--- src/rtl/uart_cmd_sequencer_if.sv ---
// Host-side byte stream in, command header and payload handshake out.
interface uart_cmd_sequencer_if;
    logic [7:0]  rx_data;
    logic        rx_ready;
    logic [7:0]  cmd;
    logic [31:0] byte_count;
    logic        cmd_valid;
    logic [7:0]  payload_data;
    logic        payload_valid;
    logic        payload_ack;
    logic        busy;
    logic        done;
    logic        overrun;
    logic        timeout;

    modport master (
        input  rx_data, rx_ready, payload_ack,
        output cmd, byte_count, cmd_valid, payload_data, payload_valid,
               busy, done, overrun, timeout
    );

    modport slave (
        output rx_data, rx_ready, payload_ack,
        input  cmd, byte_count, cmd_valid, payload_data, payload_valid,
               busy, done, overrun, timeout
    );
endinterface

--- src/rtl/uart_cmd_sequencer.sv ---
// Parses sync word, command, 32-bit big-endian length and payload from the UART
// byte stream; streams payload over a valid/ack holding register.
module uart_cmd_sequencer #(
    parameter logic [31:0] SYNC_WORD      = 32'hDEADBEEF,
    parameter int unsigned TIMEOUT_CYCLES = 1000000
) (
    input  logic                  clk,
    input  logic                  reset,
    uart_cmd_sequencer_if.master  bus
);
    localparam int unsigned TIMER_W = $clog2(TIMEOUT_CYCLES + 1);

    typedef enum logic [2:0] {
        ST_SYNC, ST_CMD, ST_LEN, ST_PAYLOAD, ST_DRAIN
    } state_t;

    state_t               state, state_next;
    logic [1:0]           match, match_next, match_adv;
    logic [1:0]           len_idx, len_idx_next;
    logic [7:0]           cmd, cmd_next;
    logic [31:0]          count, count_next;
    logic [31:0]          remaining, remaining_next;
    logic [7:0]           pdata, pdata_next;
    logic                 pvalid, pvalid_next;
    logic [TIMER_W-1:0]   timer, timer_next;
    logic                 busy, busy_next;
    logic                 cmd_valid, cmd_valid_next;
    logic                 done, done_next;
    logic                 overrun, overrun_next;
    logic                 timeout, timeout_next;
    logic                 sync_hit;
    logic                 drain_exit;

    function automatic logic [7:0] sync_byte(input logic [1:0] idx);
        case (idx)
            2'd0:    sync_byte = SYNC_WORD[31:24];
            2'd1:    sync_byte = SYNC_WORD[23:16];
            2'd2:    sync_byte = SYNC_WORD[15:8];
            default: sync_byte = SYNC_WORD[7:0];
        endcase
    endfunction

    always_ff @(posedge clk) begin
        if (reset) begin
            state     <= ST_SYNC;
            match     <= 2'd0;
            len_idx   <= 2'd0;
            cmd       <= 8'd0;
            count     <= 32'd0;
            remaining <= 32'd0;
            pdata     <= 8'd0;
            pvalid    <= 1'b0;
            timer     <= '0;
            busy      <= 1'b0;
            cmd_valid <= 1'b0;
            done      <= 1'b0;
            overrun   <= 1'b0;
            timeout   <= 1'b0;
        end else begin
            state     <= state_next;
            match     <= match_next;
            len_idx   <= len_idx_next;
            cmd       <= cmd_next;
            count     <= count_next;
            remaining <= remaining_next;
            pdata     <= pdata_next;
            pvalid    <= pvalid_next;
            timer     <= timer_next;
            busy      <= busy_next;
            cmd_valid <= cmd_valid_next;
            done      <= done_next;
            overrun   <= overrun_next;
            timeout   <= timeout_next;
        end
    end

    always_comb begin
        state_next     = state;
        match_next     = match;
        len_idx_next   = len_idx;
        cmd_next       = cmd;
        count_next     = count;
        remaining_next = remaining;
        pdata_next     = pdata;
        pvalid_next    = pvalid;
        timer_next     = timer;
        cmd_valid_next = 1'b0;
        done_next      = 1'b0;
        overrun_next   = 1'b0;
        timeout_next   = 1'b0;
        sync_hit       = 1'b0;
        drain_exit     = !pvalid || bus.payload_ack;

        // Sync matcher; a mismatching lead byte restarts the match at 1
        if (bus.rx_data == sync_byte(match)) begin
            sync_hit  = (match == 2'd3);
            match_adv = match + 2'd1;
        end else begin
            match_adv = (bus.rx_data == SYNC_WORD[31:24]) ? 2'd1 : 2'd0;
        end

        unique case (state)
            ST_SYNC: begin
                if (bus.rx_ready) begin
                    match_next = match_adv;
                    if (sync_hit) state_next = ST_CMD;
                end
            end
            ST_CMD: begin
                if (bus.rx_ready) begin
                    cmd_next     = bus.rx_data;
                    len_idx_next = 2'd0;
                    state_next   = ST_LEN;
                end
            end
            ST_LEN: begin
                if (bus.rx_ready) begin
                    count_next   = {count[23:0], bus.rx_data};
                    len_idx_next = len_idx + 2'd1;
                    if (len_idx == 2'd3) begin
                        cmd_valid_next = 1'b1;
                        if (count_next == 32'd0) begin
                            done_next  = 1'b1;
                            match_next = 2'd0;
                            state_next = ST_SYNC;
                        end else begin
                            remaining_next = count_next;
                            state_next     = ST_PAYLOAD;
                        end
                    end
                end
            end
            ST_PAYLOAD: begin
                if (bus.rx_ready) begin
                    if (!pvalid || bus.payload_ack) begin
                        pdata_next  = bus.rx_data;
                        pvalid_next = 1'b1;
                    end else begin
                        overrun_next = 1'b1;
                    end
                    remaining_next = remaining - 32'd1;
                    if (remaining == 32'd1) state_next = ST_DRAIN;
                end else if (bus.payload_ack) begin
                    pvalid_next = 1'b0;
                end
            end
            ST_DRAIN: begin
                if (drain_exit) begin
                    pvalid_next = 1'b0;
                    done_next   = 1'b1;
                    state_next  = ST_SYNC;
                end
                // Bytes landing here already belong to the next sync search
                if (bus.rx_ready) begin
                    match_next = match_adv;
                    if (sync_hit && drain_exit) state_next = ST_CMD;
                end
            end
            default: state_next = ST_SYNC;
        endcase

        // Inter-byte idle timer, only armed inside a packet header or payload
        if (bus.rx_ready) begin
            timer_next = '0;
        end else if (state == ST_CMD || state == ST_LEN || state == ST_PAYLOAD) begin
            if (timer == TIMER_W'(TIMEOUT_CYCLES - 1)) begin
                timeout_next = 1'b1;
                pvalid_next  = 1'b0;
                match_next   = 2'd0;
                state_next   = ST_SYNC;
                timer_next   = '0;
            end else begin
                timer_next = timer + TIMER_W'(1);
            end
        end

        busy_next = (state_next != ST_SYNC);
    end

    assign bus.cmd           = cmd;
    assign bus.byte_count    = count;
    assign bus.cmd_valid     = cmd_valid;
    assign bus.payload_data  = pdata;
    assign bus.payload_valid = pvalid;
    assign bus.busy          = busy;
    assign bus.done          = done;
    assign bus.overrun       = overrun;
    assign bus.timeout       = timeout;
endmodule
--- src/flat_wrapper.sv ---
// flat-port wrapper written by rule: the top's interface ports become plain ports
module uart_cmd_sequencer_flat 
#(
    parameter logic [31:0] SYNC_WORD      = 32'hDEADBEEF,
    parameter int unsigned TIMEOUT_CYCLES = 1000000
)
  (clk, reset, bus_rx_data, bus_rx_ready, bus_payload_ack, bus_cmd, bus_byte_count, bus_cmd_valid, bus_payload_data, bus_payload_valid, bus_busy, bus_done, bus_overrun, bus_timeout);
  uart_cmd_sequencer_if bus_i ();
  input  logic clk;
  input  logic reset;
  input wire logic [$bits(bus_i.rx_data)-1:0] bus_rx_data;
  input wire logic [$bits(bus_i.rx_ready)-1:0] bus_rx_ready;
  input wire logic [$bits(bus_i.payload_ack)-1:0] bus_payload_ack;
  output wire logic [$bits(bus_i.cmd)-1:0] bus_cmd;
  output wire logic [$bits(bus_i.byte_count)-1:0] bus_byte_count;
  output wire logic [$bits(bus_i.cmd_valid)-1:0] bus_cmd_valid;
  output wire logic [$bits(bus_i.payload_data)-1:0] bus_payload_data;
  output wire logic [$bits(bus_i.payload_valid)-1:0] bus_payload_valid;
  output wire logic [$bits(bus_i.busy)-1:0] bus_busy;
  output wire logic [$bits(bus_i.done)-1:0] bus_done;
  output wire logic [$bits(bus_i.overrun)-1:0] bus_overrun;
  output wire logic [$bits(bus_i.timeout)-1:0] bus_timeout;
  assign bus_i.rx_data = bus_rx_data;
  assign bus_i.rx_ready = bus_rx_ready;
  assign bus_i.payload_ack = bus_payload_ack;
  assign bus_cmd = bus_i.cmd;
  assign bus_byte_count = bus_i.byte_count;
  assign bus_cmd_valid = bus_i.cmd_valid;
  assign bus_payload_data = bus_i.payload_data;
  assign bus_payload_valid = bus_i.payload_valid;
  assign bus_busy = bus_i.busy;
  assign bus_done = bus_i.done;
  assign bus_overrun = bus_i.overrun;
  assign bus_timeout = bus_i.timeout;
  uart_cmd_sequencer #(.SYNC_WORD(SYNC_WORD), .TIMEOUT_CYCLES(TIMEOUT_CYCLES)) u_core (.clk(clk), .reset(reset), .bus(bus_i));
endmodule
--- config.mk ---
export PLATFORM = ihp-sg13g2
export DESIGN_NAME = uart_cmd_sequencer_flat
export DESIGN_NICKNAME = d
export VERILOG_FILES = /design/src/rtl/uart_cmd_sequencer_if.sv /design/src/rtl/uart_cmd_sequencer.sv /design/src/flat_wrapper.sv
export SDC_FILE = /design/constraint.sdc
export NUM_CORES = 1
export LEC_CHECK = 0
export BUFFER_PORTS_ARGS = -buffer_cell sg13g2_buf_2
export CAP_MARGIN = 40
export CORE_ASPECT_RATIO = 0.8
export CORE_UTILIZATION = 25
export CTS_CLUSTER_DIAMETER = 30
export DETAILED_ROUTE_END_ITERATION = 8
export HOLD_SLACK_MARGIN = 0.12
export SETUP_SLACK_MARGIN = 0.5
export SYNTH_ARGS = -nofsm -noshare
export SYNTH_HDL_FRONTEND = slang
export SYNTH_SLANG_ARGS = --single-unit
--- constraint.sdc ---
create_clock -name clk -period 4 [get_ports clk]
set_input_delay 1 -clock clk [delete_from_list [all_inputs] [get_ports clk]]
set_output_delay 1 -clock clk [all_outputs]
set_load 0.05 [all_outputs]
--- ihp-sg13g2_excerpts/config.mk ---
# From ihp-sg13g2/config.mk (excerpt)
# A value set with ?= is a default, which the design's own settings replace.
export DONT_USE_CELLS += \
sg13g2_lgcp_1 \
sg13g2_sighold \
sg13g2_slgcp_1 \
sg13g2_dfrbp_2
export CORE_MARGIN ?= 17.5
export PLACE_DENSITY ?= 0.65
export MIN_ROUTING_LAYER    ?= Metal2
export MAX_ROUTING_LAYER    ?= Metal5
--- ihp-sg13g2_excerpts/tech.lef ---
# From ihp-sg13g2/lef/sg13g2_tech.lef (excerpt)
LAYER Metal2
  TYPE ROUTING ;
  DIRECTION VERTICAL ;
  PITCH 0.48 ;
  WIDTH 0.20 ;
END Metal2
LAYER Metal3
  TYPE ROUTING ;
  DIRECTION HORIZONTAL ;
  PITCH 0.42 ;
  WIDTH 0.20 ;
END Metal3
LAYER Metal4
  TYPE ROUTING ;
  DIRECTION VERTICAL ;
  PITCH 0.48 ;
  WIDTH 0.20 ;
END Metal4
LAYER Metal5
  TYPE ROUTING ;
  DIRECTION HORIZONTAL ;
  PITCH 0.42 ;
  WIDTH 0.20 ;
END Metal5
# From ihp-sg13g2/lef/sg13g2_stdcell.lef (excerpt)
SITE CoreSite
  CLASS CORE ;
  SIZE 0.48 BY 3.78 ;
END CoreSite
--- ihp-sg13g2_excerpts/setRC.tcl ---
# From ihp-sg13g2/setRC.tcl (excerpt)
# kohm/um and pF/um, for estimates until the routed wires are extracted.
set_layer_rc -layer Metal2 -resistance 2.53519E-03 -capacitance 1.69121E-04
set_layer_rc -layer Metal3 -resistance 1.54329E-03 -capacitance 1.82832E-04
set_layer_rc -layer Metal4 -resistance 6.31424E-04 -capacitance 1.66454E-04
set_layer_rc -layer Metal5 -resistance 6.84051E-04 -capacitance 8.57431E-05
set_wire_rc -signal -resistance 2.07259E-03 -capacitance 1.73072E-04
set_wire_rc -clock -resistance 2.48603E-03 -capacitance 1.44812E-04
--- ihp-sg13g2_excerpts/cells.lib ---
/* Excerpt of the cell library that the flow read, with its values unchanged. Cells: for some kinds
   of gate, the type with the most total area after synthesis of the first run. It also covers part
   of the worst setup path after layout of the first run. Delay tables are given for some arcs of
   that path, cut to the rows and columns near its slews and loads. The other tables are samples,
   cut to their first index points. Everything else is left out. */
/* ihp-sg13g2/lib/sg13g2_stdcell_typ_1p20V_25C.lib */
library (sg13g2_stdcell_typ_1p20V_25C) {
  delay_model : table_lookup;
  capacitive_load_unit (1,pf);
  leakage_power_unit : "1pW";
  time_unit : "1ns";
  voltage_unit : "1V";
  input_threshold_pct_fall : 50;
  input_threshold_pct_rise : 50;
  nom_temperature : 25;
  nom_voltage : 1.2;
  output_threshold_pct_fall : 50;
  output_threshold_pct_rise : 50;
  slew_lower_threshold_pct_fall : 20;
  slew_lower_threshold_pct_rise : 20;
  slew_upper_threshold_pct_fall : 80;
  slew_upper_threshold_pct_rise : 80;
  operating_conditions (sg13g2_stdcell_typ_1p20V_25C) {
    process : 1;
    temperature : 25;
    voltage : 1.2;
  }
  power_lut_template (POWER_7x7ds1) {
    variable_1 : input_transition_time;
    variable_2 : total_output_net_capacitance;
  }
  lu_table_template (TIMING_DELAY_7x7ds1) {
    variable_1 : input_net_transition;
    variable_2 : total_output_net_capacitance;
  }
  power_lut_template (passive_POWER_7x1ds1) {
    variable_1 : input_transition_time;
  }
  cell (sg13g2_a21oi_1) {
    area : 9.072;
    cell_leakage_power : 114.477;
    pin (Y) {
      direction : "output";
      function : "!((A1*A2)+B1)";
      timing () {
        related_pin : "A2";
        timing_sense : negative_unate;
        timing_type : combinational;
        cell_rise (TIMING_DELAY_7x7ds1) {
          index_1 ("0.0186, 0.0966, 0.174");
          index_2 ("0.001, 0.0234");
          values ( \
            "0.0549455, 0.186451", \
            "0.0831245, 0.219637", \
            "0.100136, 0.247476" \
          );
        }
      }
    }
    pin (A1) {
      direction : "input";
      capacitance : 0.00301392;
    }
    pin (A2) {
      direction : "input";
      capacitance : 0.00304949;
    }
    pin (B1) {
      direction : "input";
      capacitance : 0.00287829;
    }
  }
  cell (sg13g2_and2_1) {
    area : 9.072;
    pin (X) {
      direction : "output";
      function : "(A*B)";
      timing () {
        related_pin : "B";
        timing_sense : positive_unate;
        timing_type : combinational;
        cell_rise (TIMING_DELAY_7x7ds1) {
          index_1 ("0.3294, 0.6408");
          index_2 ("0.001, 0.0234, 0.039, 0.0648");
          values ( \
            "0.153264, 0.226618, 0.270243, 0.341977", \
            "0.194895, 0.275986, 0.319144, 0.390797" \
          );
        }
      }
    }
    pin (A) {
      direction : "input";
      capacitance : 0.00254256;
    }
    pin (B) {
      direction : "input";
      capacitance : 0.00253612;
    }
  }
  cell (sg13g2_buf_2) {
    area : 9.072;
    pin (X) {
      direction : "output";
      function : "A";
      timing () {
        related_pin : "A";
        timing_sense : positive_unate;
        timing_type : combinational;
        cell_fall (TIMING_DELAY_7x7ds1) {
          index_1 ("0.0186, 0.0966");
          index_2 ("0.001, 0.0468");
          values ( \
            "0.0610477, 0.122568", \
            "0.0973287, 0.160149" \
          );
        }
      }
    }
    pin (A) {
      direction : "input";
      capacitance : 0.00261926;
    }
  }
  cell (sg13g2_dfrbpq_1) {
    area : 48.9888;
    cell_leakage_power : 510.516;
    pin (Q) {
      direction : "output";
      function : "IQ";
    }
    pin (CLK) {
      direction : "input";
      capacitance : 0.00276968;
      internal_power () {
        rise_power (passive_POWER_7x1ds1) {
          index_1 ("0.0186, 0.0966");
          values ( \
            "0.0110468, 0.0106605" \
          );
        }
      }
    }
    pin (D) {
      direction : "input";
      capacitance : 0.00141962;
    }
    pin (RESET_B) {
      direction : "input";
      capacitance : 0.00508666;
    }
    ff (IQ,IQN) {
      clear : "RESET_B'";
      clocked_on : "CLK";
      next_state : "D";
    }
  }
  cell (sg13g2_nand2_1) {
    area : 7.2576;
    cell_leakage_power : 81.2456;
    pin (Y) {
      direction : "output";
      function : "!(A*B)";
      internal_power () {
        related_pin : "B";
        rise_power (POWER_7x7ds1) {
          index_1 ("0.0186, 0.0966, 0.174");
          index_2 ("0.001, 0.0234");
          values ( \
            "0.00191815, 0.00206323", \
            "0.00176814, 0.00192937", \
            "0.00188254, 0.00186873" \
          );
        }
      }
    }
    pin (A) {
      direction : "input";
      capacitance : 0.00288593;
    }
    pin (B) {
      direction : "input";
      capacitance : 0.00297812;
    }
  }
  cell (sg13g2_nand4_1) {
    area : 10.8864;
    pin (Y) {
      direction : "output";
      function : "!(A*B*C*D)";
      timing () {
        related_pin : "D";
        timing_sense : negative_unate;
        timing_type : combinational;
        cell_fall (TIMING_DELAY_7x7ds1) {
          index_1 ("0.0186, 0.0966, 0.174");
          index_2 ("0.001, 0.0234");
          values ( \
            "0.0829563, 0.26089", \
            "0.108794, 0.289985", \
            "0.1265, 0.313436" \
          );
        }
      }
    }
    pin (A) {
      direction : "input";
      capacitance : 0.00287103;
    }
    pin (B) {
      direction : "input";
      capacitance : 0.00301034;
    }
    pin (C) {
      direction : "input";
      capacitance : 0.00302907;
    }
    pin (D) {
      direction : "input";
      capacitance : 0.00299934;
    }
  }
  cell (sg13g2_nor4_1) {
    area : 10.8864;
    pin (Y) {
      direction : "output";
      function : "!(A+B+C+D)";
      timing () {
        related_pin : "A";
        timing_sense : negative_unate;
        timing_type : combinational;
        cell_rise (TIMING_DELAY_7x7ds1) {
          index_1 ("0.0186, 0.0966");
          index_2 ("0.001, 0.0234, 0.039");
          values ( \
            "0.11587, 0.382602, 0.56597", \
            "0.141161, 0.408673, 0.592505" \
          );
        }
      }
    }
    pin (A) {
      direction : "input";
      capacitance : 0.00298675;
    }
    pin (B) {
      direction : "input";
      capacitance : 0.003003;
    }
    pin (C) {
      direction : "input";
      capacitance : 0.00297233;
    }
    pin (D) {
      direction : "input";
      capacitance : 0.00283259;
    }
  }
  cell (sg13g2_o21ai_1) {
    area : 9.072;
    cell_leakage_power : 126.64;
    pin (Y) {
      direction : "output";
      function : "!((A1+A2)*B1)";
      timing () {
        related_pin : "A2";
        timing_sense : negative_unate;
        timing_type : combinational;
        cell_rise (TIMING_DELAY_7x7ds1) {
          index_1 ("0.0966, 0.174");
          index_2 ("0.001, 0.0234, 0.039, 0.0648");
          values ( \
            "0.0878974, 0.251992, 0.359716, 0.537206", \
            "0.108542, 0.286795, 0.394957, 0.572486" \
          );
        }
      }
    }
    pin (A1) {
      direction : "input";
      capacitance : 0.00337155;
    }
    pin (A2) {
      direction : "input";
      capacitance : 0.0033406;
    }
    pin (B1) {
      direction : "input";
      capacitance : 0.00320963;
    }
  }
}
# ---- Cells and area after synthesis of the first run, for the excerpt's cell types
# cell_type count total_area_um2
set synth_cell_usage {}
lappend synth_cell_usage {dfrbpq_1 113 5535.7}
lappend synth_cell_usage {nand2_1 121 878.2}
lappend synth_cell_usage {a21oi_1 96 870.9}
lappend synth_cell_usage {o21ai_1 62 562.5}
lappend synth_cell_usage {nor4_1 17 185.1}
lappend synth_cell_usage {and2_1 17 154.2}
lappend synth_cell_usage {nand4_1 13 141.5}
lappend synth_cell_usage {buf_2 13 117.9}
lappend synth_cell_usage {{types not in the excerpt (28)} 280 2746.7}
lappend synth_cell_usage {{all cells} 732 11192.7}

# ---- Worst setup path after layout of the first run, arc by arc
# With extracted wires. A load is pins plus wire; the timer also models wire resistance, so a delay can differ from the table's value at that load.
dict set report layout_launch {
  kind {in2reg}
  port_arrival_ns 1.0000
}
# cell_type arc edge_in_out input_wire_delay_ns in_slew_ns fanout load_pF cell_delay_ns out_arrival_ns
set layout_path_arcs {}
lappend layout_path_arcs {buf_2 {A -> X} {fall -> fall} 0.0000 0.0001 8 0.0463 0.1119 1.1120}
lappend layout_path_arcs {nor4_1 {A -> Y} {fall -> rise} 0.0016 0.0814 1 0.0042 0.1744 1.2880}
lappend layout_path_arcs {nand4_1 {D -> Y} {rise -> fall} 0.0000 0.1364 3 0.0113 0.2023 1.4902}
lappend layout_path_arcs {o21ai_1 {A2 -> Y} {fall -> rise} 0.0001 0.1728 6 0.0358 0.3721 1.8625}
lappend layout_path_arcs {and2_1 {B -> X} {rise -> rise} 0.0007 0.3775 6 0.0248 0.2381 2.1013}
lappend layout_path_arcs {buf_1 {A -> X} {rise -> rise} 0.0001 0.1115 8 0.0447 0.2120 2.3134}
lappend layout_path_arcs {buf_1 {A -> X} {rise -> rise} 0.0014 0.1870 7 0.0322 0.1978 2.5125}
lappend layout_path_arcs {o21ai_1 {A1 -> Y} {rise -> fall} 0.0007 0.1377 1 0.0044 0.0986 2.6118}
lappend layout_path_arcs {a21oi_1 {A2 -> Y} {fall -> rise} 0.0000 0.0570 1 0.0033 0.0826 2.6945}
dict set report layout_path_end {
  arrival_time_ns 2.6945
  required_ns 4.2427
  slack_ns 1.5482
}

==> impl_metrics.toml, run 1 <==
[run_status]
status = "finished with violations"
violations = "fanout limit"

[sta]
slew_headroom_pct = 77.9
fin_ws_ns = 1.55
hold_viol = 0
max_freq_mhz = 408
setup_violations = 0
worstMarginPinSlew_ns = 0.553
drv_fanout = 1
period_needed_ns = 2.45
fin_crit_sh_pct = 61.3
drv_slew = 0
fin_tns_setup_ns = 0
rsz0062_at_grt = "false"
fin_worst_skew_ns = 0.00552

[place]
numPortBuffers = 65
hpwl_um = 19600
pre_cts_slack_ns = 1.18
dp.cells = 900
gp_congestion = 0.509

[die]
core_region_area_mm2 = 0.0437
die-area_mm2 = 0.0609
taps = 0
die_width_um = 272
std_cell_rows = 49
io_pins = 66
die_y_um = 224
start_util_pct = 25.6

[hold_path]
worstHoldEndpoint = "u_core.bus.byte_count[31]"
min_from = "u_core.bus.byte_count[31]"
hold_class = "flop to flop"
hold_depth = 2

[global_route]
grt_pass1_wl_um = 40000
antenna_found_initial = 0
grt_max_degree = 17
grt_pass1_vias = 5829
grt.total_usage_pct = 5.65
grt-ovfl-total = 0

[setup_path]
end_kind = "flop"
start_kind = "primary input"
required_ns = 4.24
reg2reg_depth = 8
cp_cell_sequence = "buf_2 > nor4_1 > nand4_1 > o21ai_1 > and2_1 > buf_1 > buf_1 > o21ai_1 > a21oi_1"
worst-setup-path-type = "primary input to flop"
slowest_stage = "o21ai_1"
crit_buf_inv = 3
r2r_setup_slack_ns = 1.86
r2r-start = "u_core.bus.byte_count[4]"
crit_path_max_incr_delay_ns = 0.37
worst-path-max-fanout = 8
crit_family = "simple AND/OR/NAND/NOR gates"
crit_arrival_ns = 2.69
crit-reg2reg-capture = "u_core.remaining[3]"

[power]
ir_drop_mv = 6.56
leakage_nw = 1920
p_per_area_mw_per_mm2 = 232
swShare_pct = 15.6
power_frac_clock_pct = 51.4
power.switching_mw = 0.508
intPower_mw = 2.74
combPwrFrac_pct = 1.4
seqPwrFrac_pct = 47.2

[finish]
drive_gt1_share_pct = 13.2
area_growth_pct = 25.2
nets = 963
nFillCells = 2909
instances_no_fill = 964
n_antenna_cell = 0

[yosys]
synth_commonest_cells = "121 x nand2_1, 113 x dfrbpq_1, 96 x a21oi_1"
ys_seq_area_share_pct = 49.5
yosys.cell_types.count = 36
synth_flop_cell = "dfrbpq_1"
synth.largest_area_cell = "dfrbpq_1"
yosysMostFrequentCell = "nand2_1"
synth-seq-cells = 113
synth.area.top_cells = "dfrbpq_1 49%, nand2_1 7.8%, a21oi_1 7.8%"
yosysTopAreaCellShare_pct = 49.5
syn_avg_cell_area_um2 = 15.3
synth_cells = 732
yosys_warnings = 1
netlist_area_mm2 = 0.0112

[detailed_routing]
viasPerCell = 5.88
dr_total_vias = 5673
dr.pass1.iters = 4
wl_per_cell_um = 26.9
ant_nets = 0
wl_metal4_um = 576
totalWireLength_um = 25900
remaining_drc_errors = 0
top_layer = "Metal4"
first_iter_violations = 295
metal2_length_um = 12700
metal3_wirelength_um = 12700

[clocking]
insertion_delay_ns = 0.37
cts_tree = "done"
cts_inserted_buffers = 49
cts.path.max_buffers = 3
hold_buffers = 0
clkTransAtPathRegs_ns = 0.02
cts_setup_buffers = 0
htree_levels = 5
clockRootBuffer = "buf_8"
cts.sinks = 113
cts_resized = 0

[job]
drv_cap = 0
-- registers in the layout, indices dropped and copies added (netlist names), 2 cells and up --
register,flops
u_core.bus.byte_count,32
u_core.bus.cmd,8
u_core.bus.payload_data,8
u_core.len_idx,2
u_core.match,2
u_core.remaining,32
u_core.state,3
u_core.timer,20
-- power by group through the flow --
stage	clock network [mW]	logic, mW	registers [mW]
after global placement	0	0.0427	1.54
after detailed placement	0	0.0436	1.54
after CTS	1.68	0.0438	1.53
after global routing	1.75	0.0520	1.53
after floorplan	0	0.0317	1.54
final	1.67	0.0456	1.53
-- how the worst max path moves through the flow --
stage | to | cells after the start | startpoint | slack (ns)
2_1_floorplan | u_core.remaining[2] | 10 | bus_rx_data[1] | 1.85
5_1_grt | u_core.remaining[3] | 9 | bus_rx_data[0] | 1.38
6_report | u_core.remaining[3] | 9 | bus_rx_data[0] | 1.55
3_3_place_gp | u_core.remaining[4] | 9 | bus_rx_data[0] | 1.29
3_5_place_dp | u_core.remaining[5] | 9 | bus_rx_data[0] | 1.18
4_1_cts | u_core.remaining[5] | 9 | bus_rx_data[0] | 1.58
-- cells by family (layout without fill, tap and decap cells) --
family / Yosys count / in the layout / synth area share (%)
compound gates: 179 / 179 / 15.2
xor+xnor: 21 / 21 / 2.72
buf+inv: 81 / 201 / 5.80
flops: 113 / 113 / 49.5
mux: 4 / 4 / 0.648
other cells: 1 / 113 / 0.0648
simple gates: 333 / 333 / 26.1
-- final cells by class --
type                       count  area, um2  area share [%]
multi-input combinational    537       5000            35.7
clock buffer                  49       1500            10.7
sequential                   113       5540            39.5
clock inverter                15       81.6           0.583
tie                          113        820            5.85
timing repair buffer         115        953            6.80
inverter                      22        120           0.854
-- metrics by stage --
| step | hold WS, ns | total power [mW] | util (%) | cell area (um2) |
|---|---|---|---|---|
| 2_1_floorplan | 0.272 | 1.58 | - | 12000 |
| 3_3_place_gp | 0.287 | 1.59 | 28.4 | 12400 |
| 3_5_place_dp | 0.292 | 1.59 | 28.4 | 12400 |
| 4_1_cts | 0.298 | 3.25 | 32.0 | 14000 |
| 5_1_grt | 0.313 | 3.33 | 32.0 | 14000 |
| 6_report | 0.296 | 3.25 | 32.0 | 14000 |
-- routing by layer --
layer	vias up	global-route usage [%]
Metal5	-	0
Metal4	0	0.139
Metal3	96	10.0
Metal1	2944	-
Metal2	2633	12.7
-- tightest hold or removal path: cells and delay by family, from the launching register on --
family           cells  cell delay, ns
flip-flops           1            0.17
AND/OR/NAND/NOR      1            0.03
AO/OA/AOI/OAI        1            0.05
-- cells in the final DEF (no fill, tap or decap), types with 16 or more instances in the layout --
master | synthesis | layout
a21oi_1 | 96 | 96
and2_1 | 17 | 17
buf_1 | 39 | 50
buf_16 | 0 | 16
buf_2 | 13 | 65
buf_8 | 3 | 33
dfrbpq_1 | 113 | 113
inv_1 | 22 | 37
nand2_1 | 121 | 121
nand3_1 | 20 | 20
nor2_1 | 57 | 57
nor3_1 | 20 | 20
nor4_1 | 17 | 17
o21ai_1 | 62 | 62
or2_1 | 17 | 17
tiehi | 1 | 113
Power figures use the tool's default switching activity.
==> run 2: changes to the inputs <==
==> constraint.sdc (replaced) <==
create_clock -name clk -period 2.2 [get_ports clk]
set_input_delay 0.55 -clock clk [delete_from_list [all_inputs] [get_ports clk]]
set_output_delay 0.55 -clock clk [all_outputs]
set_load 0.05 [all_outputs]
==> run 2 against run 1 <==
  * The flow still finishes with violations (fanout limit)
  * Utilization rose by 0.67 points
  * First-iteration DRC count rose by 23%
  * Clock power rose by 83%
  * Non-clock buffer count rose by 30
  * Sequential share of layout area fell by 0.81 points
  * Largest cell class unchanged
  * Clock-buffer cell count did not move
  * Clock skew rose by 0.0099 ns
  * Worst hold slack barely moved
  * Via count rose by 2.6%
==> impl_metrics.toml, run 2 (synthesis results as in run 1) <==
[run_status]
status = "finished with violations"
violations = "fanout limit"

[die]
core_region_area_mm2 = 0.0437
die-area_mm2 = 0.0609
die_width_um = 272
die_y_um = 224
taps = 0
io_pins = 66
std_cell_rows = 49
start_util_pct = 25.6

[detailed_routing]
remaining_drc_errors = 0
metal2_length_um = 12400
ant_nets = 0
totalWireLength_um = 26400
wl_per_cell_um = 26.6
wl_metal4_um = 650
dr_total_vias = 5818
dr.pass1.iters = 4
metal3_wirelength_um = 13000
viasPerCell = 5.85
first_iter_violations = 362

[setup_path]
required_ns = 2.44
slowest_stage = "o21ai_1"
cp_cell_sequence = "nor4_1 > nand4_1 > o21ai_1 > and2_2 > buf_1 > o21ai_1 > a21oi_1"
crit_family = "simple AND/OR/NAND/NOR gates"
crit_arrival_ns = 1.85
end_kind = "flop"
crit_buf_inv = 1
start_kind = "flop"
worst-path-max-fanout = 6
worst-setup-path-type = "flop to flop"
crit_top_cell = "o21ai_1"
r2r_setup_slack_ns = 0.58
crit_path_max_incr_delay_ns = 0.25

[global_route]
grt_max_degree = 17
metal2_usage_pct = 12.6
grt-ovfl-total = 0
grt.busiest_layer = "Metal2"
use_metal3_pct = 10.3
grt_pass1_wl_um = 40400
grt.total_usage_pct = 5.75
grt_pass1_vias = 5867
antenna_found_initial = 0
use_metal4_pct = 0

[power]
ir_drop_mv = 9.12
leakage_nw = 1900
p_per_area_mw_per_mm2 = 414
p_total_mw = 5.92

[clocking]
cts.path.max_buffers = 3
cts_inserted_buffers = 49
htree_levels = 5
cts.sinks = 113
hold_buffers = 0
cts_tree = "done"
clkTransAtPathRegs_ns = 0.03
insertion_delay_ns = 0.38
clockRootBuffer = "buf_8"

[place]
gp_congestion = 0.514
hpwl_um = 20200
numPortBuffers = 65

[finish]
nets = 993
drive_gt1_share_pct = 13.7
n_antenna_cell = 0
final_common_cell = "nand2_1"
final_cell_mix = "121 x nand2_1, 113 x dfrbpq_1, 113 x tiehi, 96 x a21oi_1, 75 x buf_1"
area_growth_pct = 27.8
final_core_util_pct = 32.7

[sta]
fin_tns_setup_ns = 0
fin_worst_skew_ns = 0.0154
worstMarginPinSlew_ns = 0.358
setup_violations = 0
drv_fanout = 1
rsz0062_at_grt = "false"
hold_viol = 0
max_freq_mhz = 618
slew_headroom_pct = 85.7
hold_ws_ns = 0.296
drv_slew = 0
fin_crit_sh_pct = 73.5
period_needed_ns = 1.62

[job]
drv_cap = 0

[hold_path]
hold_class = "flop to flop"
## run 2: stage by stage
stage / worst slack (ns) / std cells / area, um2
final: 0.583 / 994 / 14300
after detailed placement: 0.177 / 922 / 12600
after global placement: 0.261 / 922 / 12600
after CTS: 0.513 / 986 / 14200
after floorplan: 0.511 / 844 / 12000
after global routing: 0.499 / 994 / 14300
## run 2: timing repair
item / 4_1_cts / 5_1_grt
pin swaps: 0 / 6
endpoints found under the setup margin: 21 / 32
setup buffers: 0 / 8
cloned: 0 / 0
gates resized for setup: 1 / 4
## run 2: worst paths after layout
kind                        startpoint                   to  cells past startpoint
max          u_core.bus.byte_count[11]  u_core.remaining[4]                      7
min                  u_core.bus.cmd[1]    u_core.bus.cmd[1]                      2
max reg2reg  u_core.bus.byte_count[11]  u_core.remaining[4]                      7
min reg2reg          u_core.bus.cmd[1]    u_core.bus.cmd[1]                      2
## run 2: final cells by class
class / instances / area, um2
fill: 2905 / 29400
tie: 113 / 820
timing repair buffer: 145 / 1210
clock buffer: 49 / 1500
clock inverter: 15 / 81.6
inverter: 22 / 120
sequential: 113 / 5540
multi-input combinational: 537 / 5030
## run 2: metal layers
metal	part of all wire, %	vias up
Metal4	2.5	12
Metal5	1.4	-
Metal3	49	127
Metal1	-	3004
Metal2	47	2675
## run 2: tightest hold or removal path, cell delays in order (launching register included)
cell and delay, ns:
dfrbpq_1 0.17, nand2_1 0.04, a21oi_1 0.05
## run 2: report_power, final
| part | internal, mW | switching (mW) |
|---|---|---|
| combinational | 0.0200 | 0.0664 |
| clock | 2.17 | 0.872 |
| sequential | 2.78 | 0.0000118 |
==> run 3: changes to the inputs <==
==> constraint.sdc (replaced) <==
create_clock -name clk -period 1.55 [get_ports clk]
set_input_delay 0.3875 -clock clk [delete_from_list [all_inputs] [get_ports clk]]
set_output_delay 0.3875 -clock clk [all_outputs]
set_load 0.05 [all_outputs]
==> run 3 against run 2 <==
  * The run ends with fanout limit, setup timing unresolved
  * Clock power is 43% higher
  * Maximum frequency increased by 3.3%
  * Global-route usage up 0.62 points
  * Clock-buffer cell count unchanged
  * Register-to-register slack worse by 0.60 ns
  * Final cell count increased by 17%
  * Design area is 31% higher
  * Die area unchanged
  * Sequential share of layout area is 8.6 points lower
  * Clock skew decreased by 0.0054 ns
  * Routed wire length is 23% higher
==> impl_metrics.toml, run 3 (synthesis results as in run 1) <==
[sta]
setup_violations = 1
drv_slew = 0
hold_viol = 0
period_needed_ns = 1.57
max_freq_mhz = 639
fin_tns_setup_ns = -0.0161
fin_worst_skew_ns = 0.0100
slew_headroom_pct = 87.3
worstMarginPinSlew_ns = 0.318
fin_crit_sh_pct = 101
fin_ws_ns = -0.0161
rsz0062_at_grt = "true"
drv_fanout = 1

[hold_path]
hold_depth = 2
hold_class = "primary input to flop"

[detailed_routing]
wl_metal4_um = 1760
metal2_length_um = 17100
viasPerCell = 5.77
remaining_drc_errors = 0
metal3_wirelength_um = 13700
wl_per_cell_um = 28.0
first_iter_violations = 470
totalWireLength_um = 32600
dr.pass1.iters = 5
dr_total_vias = 6714
ant_nets = 0

[finish]
instances_no_fill = 1163
nFillCells = 2518
final_cell_mix = "150 x buf_1, 113 x buf_8, 113 x tiehi, 63 x nand2_2, 63 x dfrbpq_2"
regArea_mm2 = 0.00565
n_antenna_cell = 0
area_growth_pct = 67.9
drive_gt1_share_pct = 37.0
nets = 1162
multiInputGateArea_mm2 = 0.00571
final_common_cell = "buf_1"

[die]
die_y_um = 224
core_region_area_mm2 = 0.0437
die_width_um = 272
die-area_mm2 = 0.0609
start_util_pct = 25.6
std_cell_rows = 49
taps = 0
io_pins = 66

[power]
power_frac_clock_pct = 51.5
power.switching_mw = 1.38
leakage_nw = 1760
ir_drop_mv = 10.4
seqPwrFrac_pct = 46.8
p_per_area_mw_per_mm2 = 450
combPwrFrac_pct = 1.7
swShare_pct = 16.4
intPower_mw = 7.07

[clocking]
cts_inserted_buffers = 49
cts_tree = "done"
hold_buffers = 0
htree_levels = 5
clkTransAtPathRegs_ns = 0.02
cts.path.max_buffers = 3
clockRootBuffer = "buf_8"
cts.sinks = 113
insertion_delay_ns = 0.37

[run_status]
violations = "fanout limit, setup timing"
status = "finished with violations"

[setup_path]
worst-path-max-fanout = 6
r2r_setup_slack_ns = -0.02
worst-setup-path-type = "flop to flop"
end_kind = "flop"
crit_arrival_ns = 1.80
start_kind = "flop"
required_ns = 1.79
reg2reg_depth = 10

[place]
hpwl_um = 20200
gp_congestion = 0.510
numPortBuffers = 65
dp.cells = 966

[global_route]
grt_pass1_vias = 6409
grt.total_usage_pct = 6.36
grt_pass1_wl_um = 44900
grt-ovfl-total = 0
grt_max_degree = 17
antenna_found_initial = 0

[job]
drv_cap = 0
## run 3: path summary, 6_finish.rpt
| check | end | start |
|---|---|---|
| setup / recovery | u_core.remaining[16] | u_core.bus.byte_count[22] |
| hold / removal | u_core.bus.done | reset |
| setup reg to reg | u_core.remaining[16] | u_core.bus.byte_count[22] |
| hold reg to reg | u_core.remaining[27] | u_core.remaining[27] |
## run 3: area by class of cell
cell class                 instances  area share [%]
inverter                          22           0.637
tie                              113            4.36
sequential                       113            30.1
clock buffer                      49            8.00
clock inverter                    15           0.434
timing repair buffer             314            26.1
multi-input combinational        537            30.4
## run 3: metal layers
layer,share of wire (%),up-vias,GRT usage [%]
Metal1,-,3357,-
Metal5,0.046,-,0
Metal4,5.4,5,0.243
Metal3,42,262,10.4
Metal2,53,3090,15.3
## run 3: power by group through the flow
stage          sequential (mW)  combinational [mW]  clock (mW)
4_1_cts                   3.96               0.128        4.36
5_1_grt                   3.96               0.165        4.54
3_3_place_gp              3.98               0.126           0
2_1_floorplan             3.98               0.108           0
6_report                  3.96               0.147        4.35
3_5_place_dp              3.98               0.126           0
## run 3: stage by stage
step                area [um2]  hold slack [ns]  utilization [%]  total power, mW  setup WS [ns]
floorplan                12500            0.272                -             4.09         0.0886
global placement         13200            0.286             30.1             4.11         -0.124
detailed placement       13200            0.293             30.1             4.11         -0.125
CTS                      17100            0.193             39.0             8.45          0.119
global route             18800            0.200             43.0             8.67         -0.114
finish                   18800            0.217             43.0             8.46        -0.0161
## run 3: worst max-delay path: stages (launching register included)
cell      delay (ns)
dfrbpq_2        0.19
nor4_2          0.16
buf_2           0.12
nand4_1         0.17
o21ai_1         0.16
buf_2           0.13
nand2_2         0.10
buf_2           0.11
buf_8           0.08
a21oi_2         0.06
nor2b_1         0.13
## run 3: what timing repair did
action / in CTS / in global routing
setup endpoints to repair: 154 / 163
setup buffers: 81 / 52
resized for setup: 280 / 183
pin swaps: 42 / 80
